$ cat src/rtl/pd_seq_ctrl.sv
// Power-domain sequencer for the switchable ALU domain: clock gate, isolation, retention, power switch.
// Optional retention steps are enabled by defining PD_SEQ_RETENTION_EN.
//
// state     | meaning
// ON        | domain powered, clocked, outputs unclamped
// PD_CLK    | clock gated, waiting STEP_DLY
// PD_ISO    | outputs clamped, waiting STEP_DLY
// PD_SAVE   | retention save strobe held STEP_DLY (retention build only)
// PD_SW     | rail switched off, waiting for sw_ack=0
// OFF       | domain unpowered, isolated
// PU_SW     | rail switched on, waiting for sw_ack=1
// PU_RST    | retention restore strobe held STEP_DLY (retention build only)
// PU_ISO    | isolation released, waiting STEP_DLY
// PU_CLK    | clock enabled, waiting STEP_DLY before ON
module pd_seq_ctrl #(
   parameter int unsigned STEP_DLY = 2,
   parameter int unsigned ACK_TO   = 64
) (
   input  logic clk,
   input  logic rst,
   input  logic pd_req,
   input  logic pu_req,
   input  logic sw_ack,
   output logic clk_en,
   output logic iso_en,
   output logic ret_save,
   output logic ret_restore,
   output logic sw_en,
   output logic busy,
   output logic dom_on,
   output logic err
);

   localparam int unsigned SW = $clog2(STEP_DLY + 1);
   localparam int unsigned TW = $clog2(ACK_TO + 1);
   localparam logic [SW-1:0] STEP_LOAD = SW'(STEP_DLY - 1);
   localparam logic [TW-1:0] ACK_LIM   = TW'(ACK_TO);

   typedef enum logic [3:0] {
      S_ON, S_PD_CLK, S_PD_ISO, S_PD_SAVE, S_PD_SW,
      S_OFF, S_PU_SW, S_PU_RST, S_PU_ISO, S_PU_CLK
   } state_t;

   state_t        state_q, state_d;
   logic [SW-1:0] step_q, step_d;
   logic [TW-1:0] to_q, to_d;
   logic          err_q, err_d;
   logic [6:0]    out_q, out_d;
   logic          step_done;
   logic          ack_wait;

   assign step_done = (step_q == '0);
   assign ack_wait  = ((state_q == S_PD_SW) && sw_ack) || ((state_q == S_PU_SW) && !sw_ack);

   always_comb begin
      state_d = state_q;
      step_d  = step_q;
      to_d    = to_q;
      err_d   = err_q;

      case (state_q)
         S_ON: if (pd_req) begin
            state_d = S_PD_CLK;
            step_d  = STEP_LOAD;
         end
         S_PD_CLK: if (step_done) begin
            state_d = S_PD_ISO;
            step_d  = STEP_LOAD;
         end else begin
            step_d = step_q - SW'(1);
         end
         S_PD_ISO: if (step_done) begin
`ifdef PD_SEQ_RETENTION_EN
            state_d = S_PD_SAVE;
            step_d  = STEP_LOAD;
`else
            state_d = S_PD_SW;
            to_d    = '0;
`endif
         end else begin
            step_d = step_q - SW'(1);
         end
`ifdef PD_SEQ_RETENTION_EN
         S_PD_SAVE: if (step_done) begin
            state_d = S_PD_SW;
            to_d    = '0;
         end else begin
            step_d = step_q - SW'(1);
         end
`endif
         S_PD_SW: if (!sw_ack) state_d = S_OFF;
         S_OFF: if (pu_req) begin
            state_d = S_PU_SW;
            to_d    = '0;
         end
         S_PU_SW: if (sw_ack) begin
`ifdef PD_SEQ_RETENTION_EN
            state_d = S_PU_RST;
`else
            state_d = S_PU_ISO;
`endif
            step_d = STEP_LOAD;
         end
`ifdef PD_SEQ_RETENTION_EN
         S_PU_RST: if (step_done) begin
            state_d = S_PU_ISO;
            step_d  = STEP_LOAD;
         end else begin
            step_d = step_q - SW'(1);
         end
`endif
         S_PU_ISO: if (step_done) begin
            state_d = S_PU_CLK;
            step_d  = STEP_LOAD;
         end else begin
            step_d = step_q - SW'(1);
         end
         S_PU_CLK: if (step_done) begin
            state_d = S_ON;
         end else begin
            step_d = step_q - SW'(1);
         end
         default: state_d = S_ON;
      endcase

      // The FSM keeps waiting after a timeout; the counter just saturates.
      if (ack_wait) begin
         if (to_q != ACK_LIM) to_d = to_q + TW'(1);
         if (to_d == ACK_LIM) err_d = 1'b1;
      end

      // {clk_en, iso_en, ret_save, ret_restore, sw_en, busy, dom_on}
      case (state_d)
         S_ON:      out_d = 7'b1000101;
         S_PD_CLK:  out_d = 7'b0000110;
         S_PD_ISO:  out_d = 7'b0100110;
`ifdef PD_SEQ_RETENTION_EN
         S_PD_SAVE: out_d = 7'b0110110;
         S_PU_RST:  out_d = 7'b0101110;
`endif
         S_PD_SW:   out_d = 7'b0100010;
         S_OFF:     out_d = 7'b0100000;
         S_PU_SW:   out_d = 7'b0100110;
         S_PU_ISO:  out_d = 7'b0000110;
         S_PU_CLK:  out_d = 7'b1000110;
         default:   out_d = 7'b1000101;
      endcase
   end

   always_ff @(posedge clk) begin
      if (rst) begin
         state_q <= S_ON;
         step_q  <= '0;
         to_q    <= '0;
         err_q   <= 1'b0;
         out_q   <= 7'b1000101;
      end else begin
         state_q <= state_d;
         step_q  <= step_d;
         to_q    <= to_d;
         err_q   <= err_d;
         out_q   <= out_d;
      end
   end

   assign clk_en      = out_q[6];
   assign iso_en      = out_q[5];
   assign ret_save    = out_q[4];
   assign ret_restore = out_q[3];
   assign sw_en       = out_q[2];
   assign busy        = out_q[1];
   assign dom_on      = out_q[0];
   assign err         = err_q;

endmodule

$ cat config.mk
export PLATFORM = asap7
export DESIGN_NAME = pd_seq_ctrl
export DESIGN_NICKNAME = d
export VERILOG_FILES = /design/src/rtl/pd_seq_ctrl.sv
export SDC_FILE = /design/constraint.sdc
export NUM_CORES = 1
export LEC_CHECK = 0
export BUFFER_PORTS_ARGS = -buffer_cell BUFx2_ASAP7_75t_R
export CORE_MARGIN = 2
export CORE_UTILIZATION = 30
export CORNER = WC
export CTS_BUF_LIST = BUFx2_ASAP7_75t_R
export CTS_CLUSTER_DIAMETER = 40
export DETAILED_ROUTE_END_ITERATION = 10
export GPL_TIMING_DRIVEN = 0
export PLACE_DENSITY = 0.48
export SLEW_MARGIN = 20
export SYNTH_ARGS = -nofsm -noshare
export SYNTH_HDL_FRONTEND = slang
export SYNTH_SLANG_ARGS = --single-unit
$ cat constraint.sdc
# times in ps, capacitances in fF
create_clock -name clk -period 715 [get_ports clk]
set_input_delay 0 -clock clk [delete_from_list [all_inputs] [get_ports clk]]
set_output_delay 0 -clock clk [all_outputs]
set_load 0.5 [all_outputs]
* After elaboration in Yosys (flattened, before gate mapping)
Memory sizes are Yosys's and may differ from the RTL's. A register that Yosys moved wholly into a read port is not among the register bits. Index checks and enable logic that the tools add are counted.
Cells by class: add/sub/neg operators 2, muxes and demuxes 20, reduce and logical (&&, ||, !) cells 11, eq/ne operators 12
Operator list (number):
- $mux W7 | 5
- $mux W4 | 8
- $pmux W4 S8 | 1
- $pmux W7 S2 | 1
- $eq A4 B3 Y1 const B | 3
- $eq A4 B4 Y1 const B | 2
- $mux W2 | 4
- $pmux W2 S4 | 1
- $add A7 B1 Y7 const B | 1
- $eq A7 B7 Y1 const B | 1
- $ne A7 B7 Y1 const B | 1
- $ne A2 B2 Y1 const B | 3
- $eq A4 B1 Y1 const B | 1
- $eq A4 B2 Y1 const B | 1
- $logic_not A4 Y1 | 1
- $reduce_and A4 Y1 | 1
- $reduce_bool A4 Y1 | 1
- $reduce_or A2 Y1 | 2
- $logic_and A1 B1 Y1 | 2
- $logic_not A2 Y1 | 1
- $reduce_and A2 Y1 | 1
- $sub A2 B1 Y2 const B | 1
- $logic_not A1 Y1 | 1
- $logic_or A1 B1 Y1 | 1
Word-level totals: output and inout port bits 8, input bits 5, memories kept 1, bits in read-only memories 80, logic and storage cells 51, register bits after elaboration 21
Memory list:
- (no name shown) | words 16, width 5, rd ports 1, clocked after Yosys merged registers in 1, write ports 0, line 133 | case (state_d)

* Longest topological paths before layout
Gate-level depths: netlist (run 1).
depth after elaboration 7, gate-level depth with buffers 8, gate-level depth less buffers 5

* Least setup slack after synthesis (run 1)
No wires, ideal clock.
path type flip-flop to flip-flop, from register state_q[3], to register to_q[0], stages on the path, launching flop included 9, required time 688.1 ps, buffers on the path 3, slack 325.6 ps, clock period less this slack 389.4 ps, data arrival time 362.6 ps, library setup time 26.9 ps, cells stage by stage DFFHQNx1 BUFx6f NAND2x1 NOR3x2 OR3x1 BUFx6f OAI21x1 OA211x2 BUFx6f
Between the ends: word-level cells in the longest chain between the ends 5
RTL lines:
- start, declared | line 44 | state_t state_q, state_d;
- start signal, assigned | line 158 | state_q <= state_d;
- $eq A4 B3 Y1 / $eq A4 B2 Y1 (equally long branches) | line 61 | case (state_q)
- $pmux W7 S2 | line 61
- $mux W7 | line 128 | if (to_q != ACK_LIM) to_d = to_q + TW'(1);
- $mux W7 | line 127 | if (ack_wait) begin
- $mux W7 (*) | line 127
- end signal, assigned | line 160 | to_q <= to_d;
- end, declared | line 46 | logic [TW-1:0] to_q, to_d;
Mark *: on every way between the ends. The rest lies on a longest branch, timed or not. The select of a mux whose other input is x is not followed. A chain may end at the register's enable or synchronous reset.

* Worst setup path in the final report (run 1)
from register state_q[0], to register to_q[0]
The elaborated chain is that of the path after synthesis.

==> run summary, run 1 <==
IO Pins: 13
Sink Count: 19
diode count: 0
CTS H-Tree Depth: 1
slowest cell on the critical path: DFFHQNx1
Max Cap Viol: 0
crit path time final: 417 ps
CP cell instances: BUFx6f -> NAND2x1 -> NOR3x2 -> OR3x1 -> BUFx6f -> OAI21x1 -> OA211x2 -> BUFx6f
commonest non-fill, non-tap cell in the layout: DFFHQNx1
DIE WIDTH: 11.7 um
Post-Place Cell Area: 19.9 sq um
Final setup viols: 0
Register-to-Register Path Depth: 8
GRT Util Overall: 2.93%
Final Wtd Congestion: 0.516
Slew Viols, Final: 0
Design Area, Final: 20.4 sq um
maximum clock insertion buffer count: 2
Leak Pwr: 259 nW
Port Buf Inserts: 9
placed cell count: 201
Gate Count Post-Synth: 137
Via density: 5.53
area leader, netlist: DFFHQNx1
Setup Fix Bufs, Post-CTS: 0
DRC Markers: 0
critical path's top delay family: simple AND/OR/NAND/NOR gates
grt total ovfl: 0
TNS Setup: 0 ps
Synth cell types: 35
routed length per instance: 1.50 um
Stages on worst setup path: 8
cell repeated most along the worst path: BUFx6f
Final HPWL DP: 242 um
first-pass GRT wire length: 517 um
PD cells: 3390 nW/um^2
sequential fraction of the synthesis area: 31.5%
via count of the routed design: 1,151
slew margin rel.: 75.5%
crit-path max FO: 9
Synth Warn #: 3
Worst-path clk slew: 57 ps
largest net degree at the start of global routing: 12
Worst Clk Skew: 6.95 ps
worst-margin pin slew: 78.4 ps
fraction of layout cells with a size suffix above 1: 40.3%
row cnt: 27
final hold violation count: 0
Reg2Reg Launch Point: state_q[0]$_SDFF_PP0_
Synth top area share: 31.5%
WP buf/inv: 3
Core ar.: 55.1 sq um
Mean Syn Cell Area: 0.128 sq um
Worst path max stage delay: 90 ps
CTS buffer count: 3
Worst Setup SP: state_q[0]$_SDFF_PP0_
Worst IR Drop VDD: 581 uV
worst setup path end: to_q[0]$_SDFF_PP0_
Yosys reg bits: 19
Worst Setup End Kind: register
RSZ-0062 raised after global routing: false
Startpoint Class: register
crit path DAT: 470 ps
Tcrit/Tclk final: 58.3%
initial core utilization: 31.9%
dominant cells by area after synthesis: DFFHQNx1 (31%), AOI211x1 (6.0%), BUFx6f (5.0%)
RR Endpoint: to_q[0]$_SDFF_PP0_
Hold WC Path Type: in2reg
most frequent cells in the layout: DFFHQNx1 (19), BUFx2 (18), INVx1 (16), NOR2x1 (9)
post-CTS sizing: 0
Die Ht: 11.7 um
final WL: 311 um
fmax: 2.40 GHz
Non-Filler Instances: 208
nets: 160
synthesized area: 17.6 sq um
clk root buf: BUFx2
internal reg-to-reg setup slack: 298 ps
first drt pass iteration count: 2
Layout area overhead: 15.7%
outcome: finished, final reports clean
CTS tree: done
vias in the first global route: 1,096
CP Data Required Time: 769 ps
Worst Setup Path Type: reg2reg
Die Area: 136 sq um
utilization after layout: 37.0%
clock insertion delay at the later pin of the skew report: 71 ps
Antenna Violating Nets Remaining: 0
Iter 0 DRT Violations: 27
PnR Total Power: 0.0691 mW
## cell type report
cell class	instances	area (sq um)
Fill cell	278	34.7
Multi-Input combinational cell	83	9.48
Sequential cell	19	5.54
Buffer	15	1.66
Tap cell	54	1.57
Timing Repair Buffer	12	0.875
Inverter	19	0.875
Clock buffer	3	0.219
Tie cell	2	0.0875
Clock inverter	1	0.0583
## synth_stat cells (all sizes together)
library cell  number
AOI21              3
TIELO              1
AO32               1
NOR3               1
BUF               15
XNOR2              1
XOR2               1
INV               19
NAND2              8
OA211              4
AND4               4
OA21               8
OR5                1
AND5               2
AO211              1
OR3                6
AND3               5
OAI21              5
AND2               8
NOR2               9
AO21               3
AO221              3
OR2                2
AO22               1
AOI211             6
DFFHQN            19
## state kept, by name (all words and copies together) (netlist names)
register,flops
step_q,2
state_q,4
err,1
out_q,5
to_q,7
## worst min path at each step
stage	startpoint	to	cells after the start
after global placement	rst	to_q[5]$_SDFF_PP0_	2
after floorplan	rst	to_q[5]$_SDFF_PP0_	2
final	rst	state_q[2]$_SDFF_PP0_	4
after CTS	rst	state_q[2]$_SDFF_PP0_	4
after global routing	pd_req	out_q[6]$_SDFF_PP1_	4
after detailed placement	rst	to_q[5]$_SDFF_PP0_	2
## logic make-up (layout without fill, tap and decap cells)
kind of cell	after synthesis	count (layout)	share of synthesized area, %
flip-flops	19	19	31.5
AND/OR/NAND/NOR	46	46	26.7
other	1	2	0.249
XOR/XNOR	2	2	1.91
AO/OA/AOI/OAI	35	35	25.3
buffers and inverters	34	50	14.4
## stage by stage
stage                     setup WS [ps]  hold WS [ps]
after floorplan                     326          41.7
after global placement              307          55.7
after detailed placement            306          54.7
after CTS                           300          6.92
after global routing                283          8.65
final                               298          9.22
## tightest hold or removal path: stages
cell    delay [ps]
BUFx2           19
BUFx2           23
BUFx2           36
NOR2x1          27
## repair_timing
item                       CTS  global route
setup endpoints to repair    0             0
hold endpoints to repair    10             0
hold buffers                 3             0
## routing by layer
layer | global-route usage (%) | share of wire [%] | up-vias | routed length, um
M5 | 0.995 | 2.6 | 0 | 8
M2 | 6.65 | 46 | 616 | 144
M3 | 5.61 | 47 | 36 | 145
M7 | 0 | 0 | - | 0
M1 | - | - | 488 | -
M4 | 0.939 | 4.2 | 11 | 13
M6 | 0 | 0 | 0 | 0
## report_power, final
| group | internal [mW] | switching [mW] | total [mW] |
|---|---|---|---|
| Combinational | 0.0136 | 0.0128 | 0.0266 |
| Sequential | 0.0291 | 0.00130 | 0.0305 |
| Clock | 0.00369 | 0.00829 | 0.0120 |
| Total | 0.0465 | 0.0224 | 0.0691 |
Note: power is estimated with default switching activity, not from simulation.
==> run 2: changes to the inputs <==
==> constraint.sdc (replaced) <==
# times in ps, capacitances in fF
create_clock -name clk -period 430 [get_ports clk]
set_input_delay 0 -clock clk [delete_from_list [all_inputs] [get_ports clk]]
set_output_delay 0 -clock clk [all_outputs]
set_load 0.5 [all_outputs]
==> run 2 against run 1 <==
  * First-iteration DRC count down 7.4%
  * Maximum frequency up 0.61%
  * Cell area unchanged
  * Highest routed layer unchanged
  * Combinational power up 67%
  * Clock skew down 0.13 ps
  * Critical path depth unchanged
  * Worst setup slack worse by 280 ps
  * Cell count unchanged
  * Non-clock buffer count unchanged
==> run summary, run 2 (synthesized netlist as in run 1, its figures left out) <==
TNS Setup: 0 ps (unchanged)
Worst IR Drop VDD: 967 uV (+66%)
Core ar.: 55.1 sq um (unchanged)
Reg2Reg Launch Point: state_q[0]$_SDFF_PP0_
Power Internal: 0.0773 mW (+66%)
PD cells: 5640 nW/um^2 (+66%)
clock insertion delay at the later pin of the skew report: 71 ps (about the same)
Final HPWL DP: 242 um (unchanged)
most frequent cells in the layout: DFFHQNx1 (19), BUFx2 (18), INVx1 (16), NOR2x1 (9)
Layout area overhead: 15.7% (unchanged)
Clock power frac: 17.4% (about the same)
Most flops, register: to_q
RSZ-0062 raised after global routing: false
CTS buffer count: 3 (unchanged)
routed length per instance: 1.50 um (+0.32%)
Highest Signal Layer: M5
M4 wire length: 15 um (+15%)
CP cell instances: BUFx6f -> NAND2x1 -> NOR3x2 -> OR3x1 -> BUFx6f -> OAI21x1 -> OA211x2 -> BUFx6f
Hold WC Path Type: in2reg
slowest cell on the critical path: DFFHQNx1
worst hold margin: 8.84 ps (-0.376 ps)
grt total ovfl: 0 (unchanged)
Net Switching: 0.0373 mW (+67%)
Tcrit/Tclk final: 96.3% (+38 points)
PnR Total Power: 0.115 mW (+66%)
combinational share of power: 38.5% (about the same)
max FFs per register: 7 (unchanged)
Die Ht: 11.7 um (unchanged)
top flop regs: to_q x7, out_q x5, state_q x4
CTS tree: done
Setup Fix Bufs, Post-CTS: 0 (unchanged)
Final setup viols: 0 (unchanged)
initial core utilization: 31.9% (unchanged)
Leak Pwr: 258 nW (about the same)
Design Area, Final: 20.4 sq um (unchanged)
GRT Util Overall: 2.93% (unchanged)
switch share: 32.5% (+0.074 points)
DIE WIDTH: 11.7 um (unchanged)
Sequential Power Share: 44.1% (about the same)
M3 routed WL: 145 um (unchanged)
Worst Hold Launch: rst
CP Data Required Time: 484 ps (-285 ps)
IO Pins: 13 (unchanged)
final WL: 312 um (+0.32%)
crit path time final: 414 ps (-2.54 ps)
largest net degree at the start of global routing: 12 (unchanged)
crit path DAT: 468 ps (-2 ps)
Antenna Violating Nets Remaining: 0 (unchanged)
clk root buf: BUFx2
Worst Clk Skew: 6.82 ps (-0.126 ps)
Die Area: 136 sq um (unchanged)
maximum clock insertion buffer count: 2 (unchanged)
first drt pass iteration count: 2 (unchanged)
Worst Setup SP: state_q[0]$_SDFF_PP0_
fraction of layout cells with a size suffix above 1: 40.3% (unchanged)
CTS H-Tree Depth: 1 (unchanged)
Via density: 5.56 (+0.43%)
commonest non-fill, non-tap cell in the layout: DFFHQNx1
Startpoint Class: register
Slew Viols, Final: 0 (unchanged)
Worst Setup End Kind: register
Final Wtd Congestion: 0.516 (unchanged)
Max Cap Viol: 0 (unchanged)
Worst-path clk slew: 57 ps (about the same)
fmax: 2.42 GHz (+0.61%)
final hold violation count: 0 (unchanged)
first-pass GRT wire length: 517 um (unchanged)
vias in the first global route: 1,096 (unchanged)
Port Buf Inserts: 9 (unchanged)
diode count: 0 (unchanged)
slew margin rel.: 75.5% (about the same)
outcome: finished, final reports clean
row cnt: 27 (unchanged)
DRC Markers: 0 (unchanged)
Worst Setup Path Type: reg2reg
crit-path max FO: 9 (unchanged)
utilization after layout: 37.0% (unchanged)
Sink Count: 19 (unchanged)
nets: 160 (unchanged)
cell repeated most along the worst path: BUFx6f
via count of the routed design: 1,156 (+0.43%)
Iter 0 DRT Violations: 25 (-7.4%)
Post-Place Cell Area: 19.9 sq um (unchanged)
Worst path max stage delay: 90 ps (about the same)
post-route M2 wirelength: 142 um (-1.4%)
worst-margin pin slew: 78.6 ps (+0.180 ps)
run 2: cell counts in the layout (fill, tap and decap cells not counted):
Identical to the previous run, type by type.
run 2: what timing repair did:
item / CTS / global route
hold endpoints to repair: 10 / 0
resized for setup: 0 / 0
endpoints found under the setup margin: 0 / 1
hold buffers: 3 / 0
run 2: critical path: cells and delay by family, from the launching register on:
| kind | cells | cell delay [ps] |
|---|---|---|
| compound gates | 2 | 56 |
| buf+inv | 3 | 97 |
| flops | 1 | 90 |
| simple gates | 3 | 150 |
run 2: power groups by stage:
stage	Clock, mW	Sequential (mW)	Combinational (mW)
after detailed placement	0	0.0526	0.0440
final	0.0200	0.0507	0.0443
after global routing	0.0216	0.0510	0.0466
after global placement	0	0.0526	0.0441
after floorplan	0	0.0523	0.0373
after CTS	0.0205	0.0507	0.0446
run 2: path summary, 6_finish.rpt:
kind / end / slack [ps] / cells past startpoint
worst max-delay path: to_q[0]$_SDFF_PP0_ / 16 / 8
worst max register to register: to_q[0]$_SDFF_PP0_ / 16 / 8
worst min register to register: err$_SDFFE_PP0P_ / 98 / 2
worst min-delay path: state_q[2]$_SDFF_PP0_ / 9 / 4
run 2: stage by stage:
step | setup slack, ps | cells
3_5_place_dp | 21.5 | 201
4_1_cts | 14.9 | 208
2_1_floorplan | 40.6 | 138
5_1_grt | 0.208 | 208
3_3_place_gp | 22.3 | 201
6_report | 16.0 | 208
run 2: metal layers:
metal,vias up,track usage (%)
M6,0,0
M5,0,0.995
M3,45,5.61
M7,-,0
M1,488,-
M4,11,0.939
M2,612,6.65
run 2: cell type report:
| cell class | instances | area (sq um) |
|---|---|---|
| fillers | 278 | 34.7 |
| plain buffers | 15 | 1.66 |
| clock inverters | 1 | 0.0583 |
| inverters | 19 | 0.875 |
| well taps | 54 | 1.57 |
| flip-flops and latches | 19 | 5.54 |
| tie cells | 2 | 0.0875 |
| multi-input cells | 83 | 9.48 |
| repair buffers | 12 | 0.875 |
| clock buffers | 3 | 0.219 |
==> run 3: changes to the inputs <==
--- a/config.mk
+++ b/config.mk
@@ -7,13 +7,13 @@
 export LEC_CHECK = 0
 export BUFFER_PORTS_ARGS = -buffer_cell BUFx2_ASAP7_75t_R
 export CORE_MARGIN = 2
-export CORE_UTILIZATION = 30
+export CORE_UTILIZATION = 35
 export CORNER = WC
 export CTS_BUF_LIST = BUFx2_ASAP7_75t_R
 export CTS_CLUSTER_DIAMETER = 40
 export DETAILED_ROUTE_END_ITERATION = 10
 export GPL_TIMING_DRIVEN = 0
-export PLACE_DENSITY = 0.48
+export PLACE_DENSITY = 0.54
 export SLEW_MARGIN = 20
 export SYNTH_ARGS = -nofsm -noshare
 export SYNTH_HDL_FRONTEND = slang
==> run 3 against run 2 <==
  * Clock-buffer cell count rose by 1
  * Flip-flop and latch count did not move
  * Clock power barely moved
  * Routed wire length fell by 5.4%
  * Critical path depth did not move
  * Worst hold slack improved by 5.2 ps
  * First-iteration DRC count fell by 44%
  * Core utilization rose by 5.8 points
  * Die area fell by 9.5%
  * Sequential power barely moved
  * Power fell by 0.38%
  * Cell count fell by 1.9%
  * Largest cell class unchanged
==> run summary, run 3 (synthesized netlist as in run 1, its figures left out) <==
Port Buf Inserts: 9 (unchanged)
RSZ-0062 raised after global routing: false
Fill cells: 253 (-9.0%)
Post-Place Cell Area: 19.8 sq um (-0.59%)
vias in the first global route: 1,038 (-5.3%)
fmax: 2.43 GHz (+0.39%)
most frequent cells in the layout: BUFx2 (19), DFFHQNx1 (19), INVx1 (16), NOR2x1 (9)
Via density: 5.54 (-0.24%)
Worst Setup End Kind: register
Antenna Violating Nets Remaining: 0 (unchanged)
worst-margin pin slew: 75.5 ps (-3.04 ps)
M4 Use GR: 0.652% (-0.29 points)
crit path DAT: 464 ps (-4 ps)
final WL: 295 um (-5.4%)
Worst IR Drop VDD: 1010 uV (+4.2%)
clock insertion delay at the later pin of the skew report: 67 ps (-4 ps)
initial core utilization: 37.1% (+5.2 points)
top flop regs: to_q x7, out_q x5, state_q x4
PnR Total Power: 0.114 mW (-0.38%)
IO Pins: 13 (unchanged)
crit path time final: 412 ps (-1.62 ps)
post-CTS sizing: 0 (unchanged)
Power Internal: 0.0785 mW (+1.5%)
fraction of layout cells with a size suffix above 1: 40.3% (unchanged)
Setup Fix Bufs, Post-CTS: 0 (unchanged)
Design Area, Final: 20.3 sq um (-0.50%)
Net Switching: 0.0357 mW (-4.3%)
Max Cap Viol: 0 (unchanged)
GRT M2 Usage: 7.15% (+0.50 points)
combinational share of power: 38.5% (about the same)
Startpoint Class: register
first drt pass iteration count: 2 (unchanged)
grt total ovfl: 0 (unchanged)
worst hold margin: 14.1 ps (+5.24 ps)
CP Data Required Time: 482 ps (-2 ps)
diode count: 0 (unchanged)
switch share: 31.2% (-1.3 points)
utilization after layout: 42.8% (+5.8 points)
max FFs per register: 7 (unchanged)
Final HPWL DP: 231 um (-4.3%)
clk root buf: BUFx2
largest net degree at the start of global routing: 11 (-1)
Final Wtd Congestion: 0.490 (-5.0%)
slew margin rel.: 76.4% (+0.95 points)
CTS H-Tree Depth: 1 (unchanged)
M3 usage: 5.86% (+0.25 points)
CTS buffer count: 3 (unchanged)
Hold WC Path Type: in2reg
Core ar.: 47.4 sq um (-14%)
Layout area overhead: 15.2%
DIE WIDTH: 11.1 um (-4.9%)
global routing's busiest layer: M2
Die Ht: 11.1 um (-4.9%)
CTS tree: done
row cnt: 25 (-7.4%)
Worst Setup Path Type: reg2reg
final hold violation count: 0 (unchanged)
Sequential Power Share: 44.2% (about the same)
Slew Viols, Final: 0 (unchanged)
via count of the routed design: 1,131 (-2.2%)
Die Area: 123 sq um (-9.5%)
TNS Setup: 0 ps (unchanged)
Worst-path clk slew: 49 ps (-8 ps)
Iter 0 DRT Violations: 14 (-44%)
Most flops, register: to_q
nets: 160 (unchanged)
GRT Util Overall: 3.07% (+0.14 points)
routed length per instance: 1.45 um (-3.6%)
first-pass GRT wire length: 489 um (-5.4%)
outcome: finished, final reports clean
crit-path max FO: 9 (unchanged)
DRC Markers: 0 (unchanged)
Final setup viols: 0 (unchanged)
Sink Count: 19 (unchanged)
Worst Clk Skew: 6.68 ps (-0.144 ps)
Clock power frac: 17.3% (about the same)
maximum clock insertion buffer count: 2 (unchanged)
Leak Pwr: 259 nW (+0.13%)
Tcrit/Tclk final: 95.9% (-0.38 points)
PD cells: 5650 nW/um^2 (+0.12%)
-- run 3: cell count changes in the layout (fill, tap and decap cells not counted) --
cell / previous run / this run
INVx2: 4 / 3
BUFx2: 18 / 19
-- run 3: layer usage --
metal  vias to the layer above  routed length, um  share of wire (%)
M1                         490                  -                  -
M5                           0                  7                2.4
M3                          37                139                 47
M4                           7                 17                5.8
M6                           0                  0                  0
M2                         597                131                 44
M7                           -                  0                  0
-- run 3: what timing repair did --
item,CTS,global route
hold buffers,3,0
hold endpoints to repair,10,0
endpoints found under the setup margin,0,0
-- run 3: worst paths after layout --
path | cells past startpoint | endpoint | start | slack [ps]
min | 4 | state_q[2]$_SDFF_PP0_ | rst | 14
max | 8 | to_q[0]$_SDFF_PP0_ | state_q[3]$_SDFF_PP0_ | 18
max reg2reg | 8 | to_q[0]$_SDFF_PP0_ | state_q[3]$_SDFF_PP0_ | 18
min reg2reg | 2 | err$_SDFFE_PP0P_ | err$_SDFFE_PP0P_ | 97
-- run 3: power by group through the flow --
stage	sequential, mW	clock (mW)	combinational (mW)
after global placement	0.0525	0	0.0439
after floorplan	0.0523	0	0.0373
after global routing	0.0508	0.0214	0.0468
after CTS	0.0506	0.0202	0.0446
final	0.0506	0.0198	0.0441
after detailed placement	0.0525	0	0.0441
-- run 3: area by class of cell --
| type | count | area (sq um) | share of cell area [%] |
|---|---|---|---|
| buffer | 15 | 1.66 | 8.20 |
| clock buffer | 4 | 0.292 | 1.44 |
| inverter | 19 | 0.875 | 4.32 |
| multi-input combinational | 83 | 9.48 | 46.8 |
| sequential | 19 | 5.54 | 27.3 |
| tap | 50 | 1.46 | 7.19 |
| tie | 2 | 0.0875 | 0.432 |
| timing repair buffer | 12 | 0.875 | 4.32 |
-- run 3: worst max-delay path, cell delays in order, from the launching register on --
cell and delay (ps):
DFFHQNx1 91, BUFx6f 39, NAND2x1 40, NOR3x2 54, OR3x1 58, BUFx6f 34
OAI21x1 12, OA211x2 44, BUFx6f 23
-- run 3: stage by stage --
step	std cells	setup slack [ps]
after floorplan	138	40.6
after global placement	197	23.3
after detailed placement	197	21.8
after CTS	204	16.2
after global routing	204	0.133
final	204	17.6
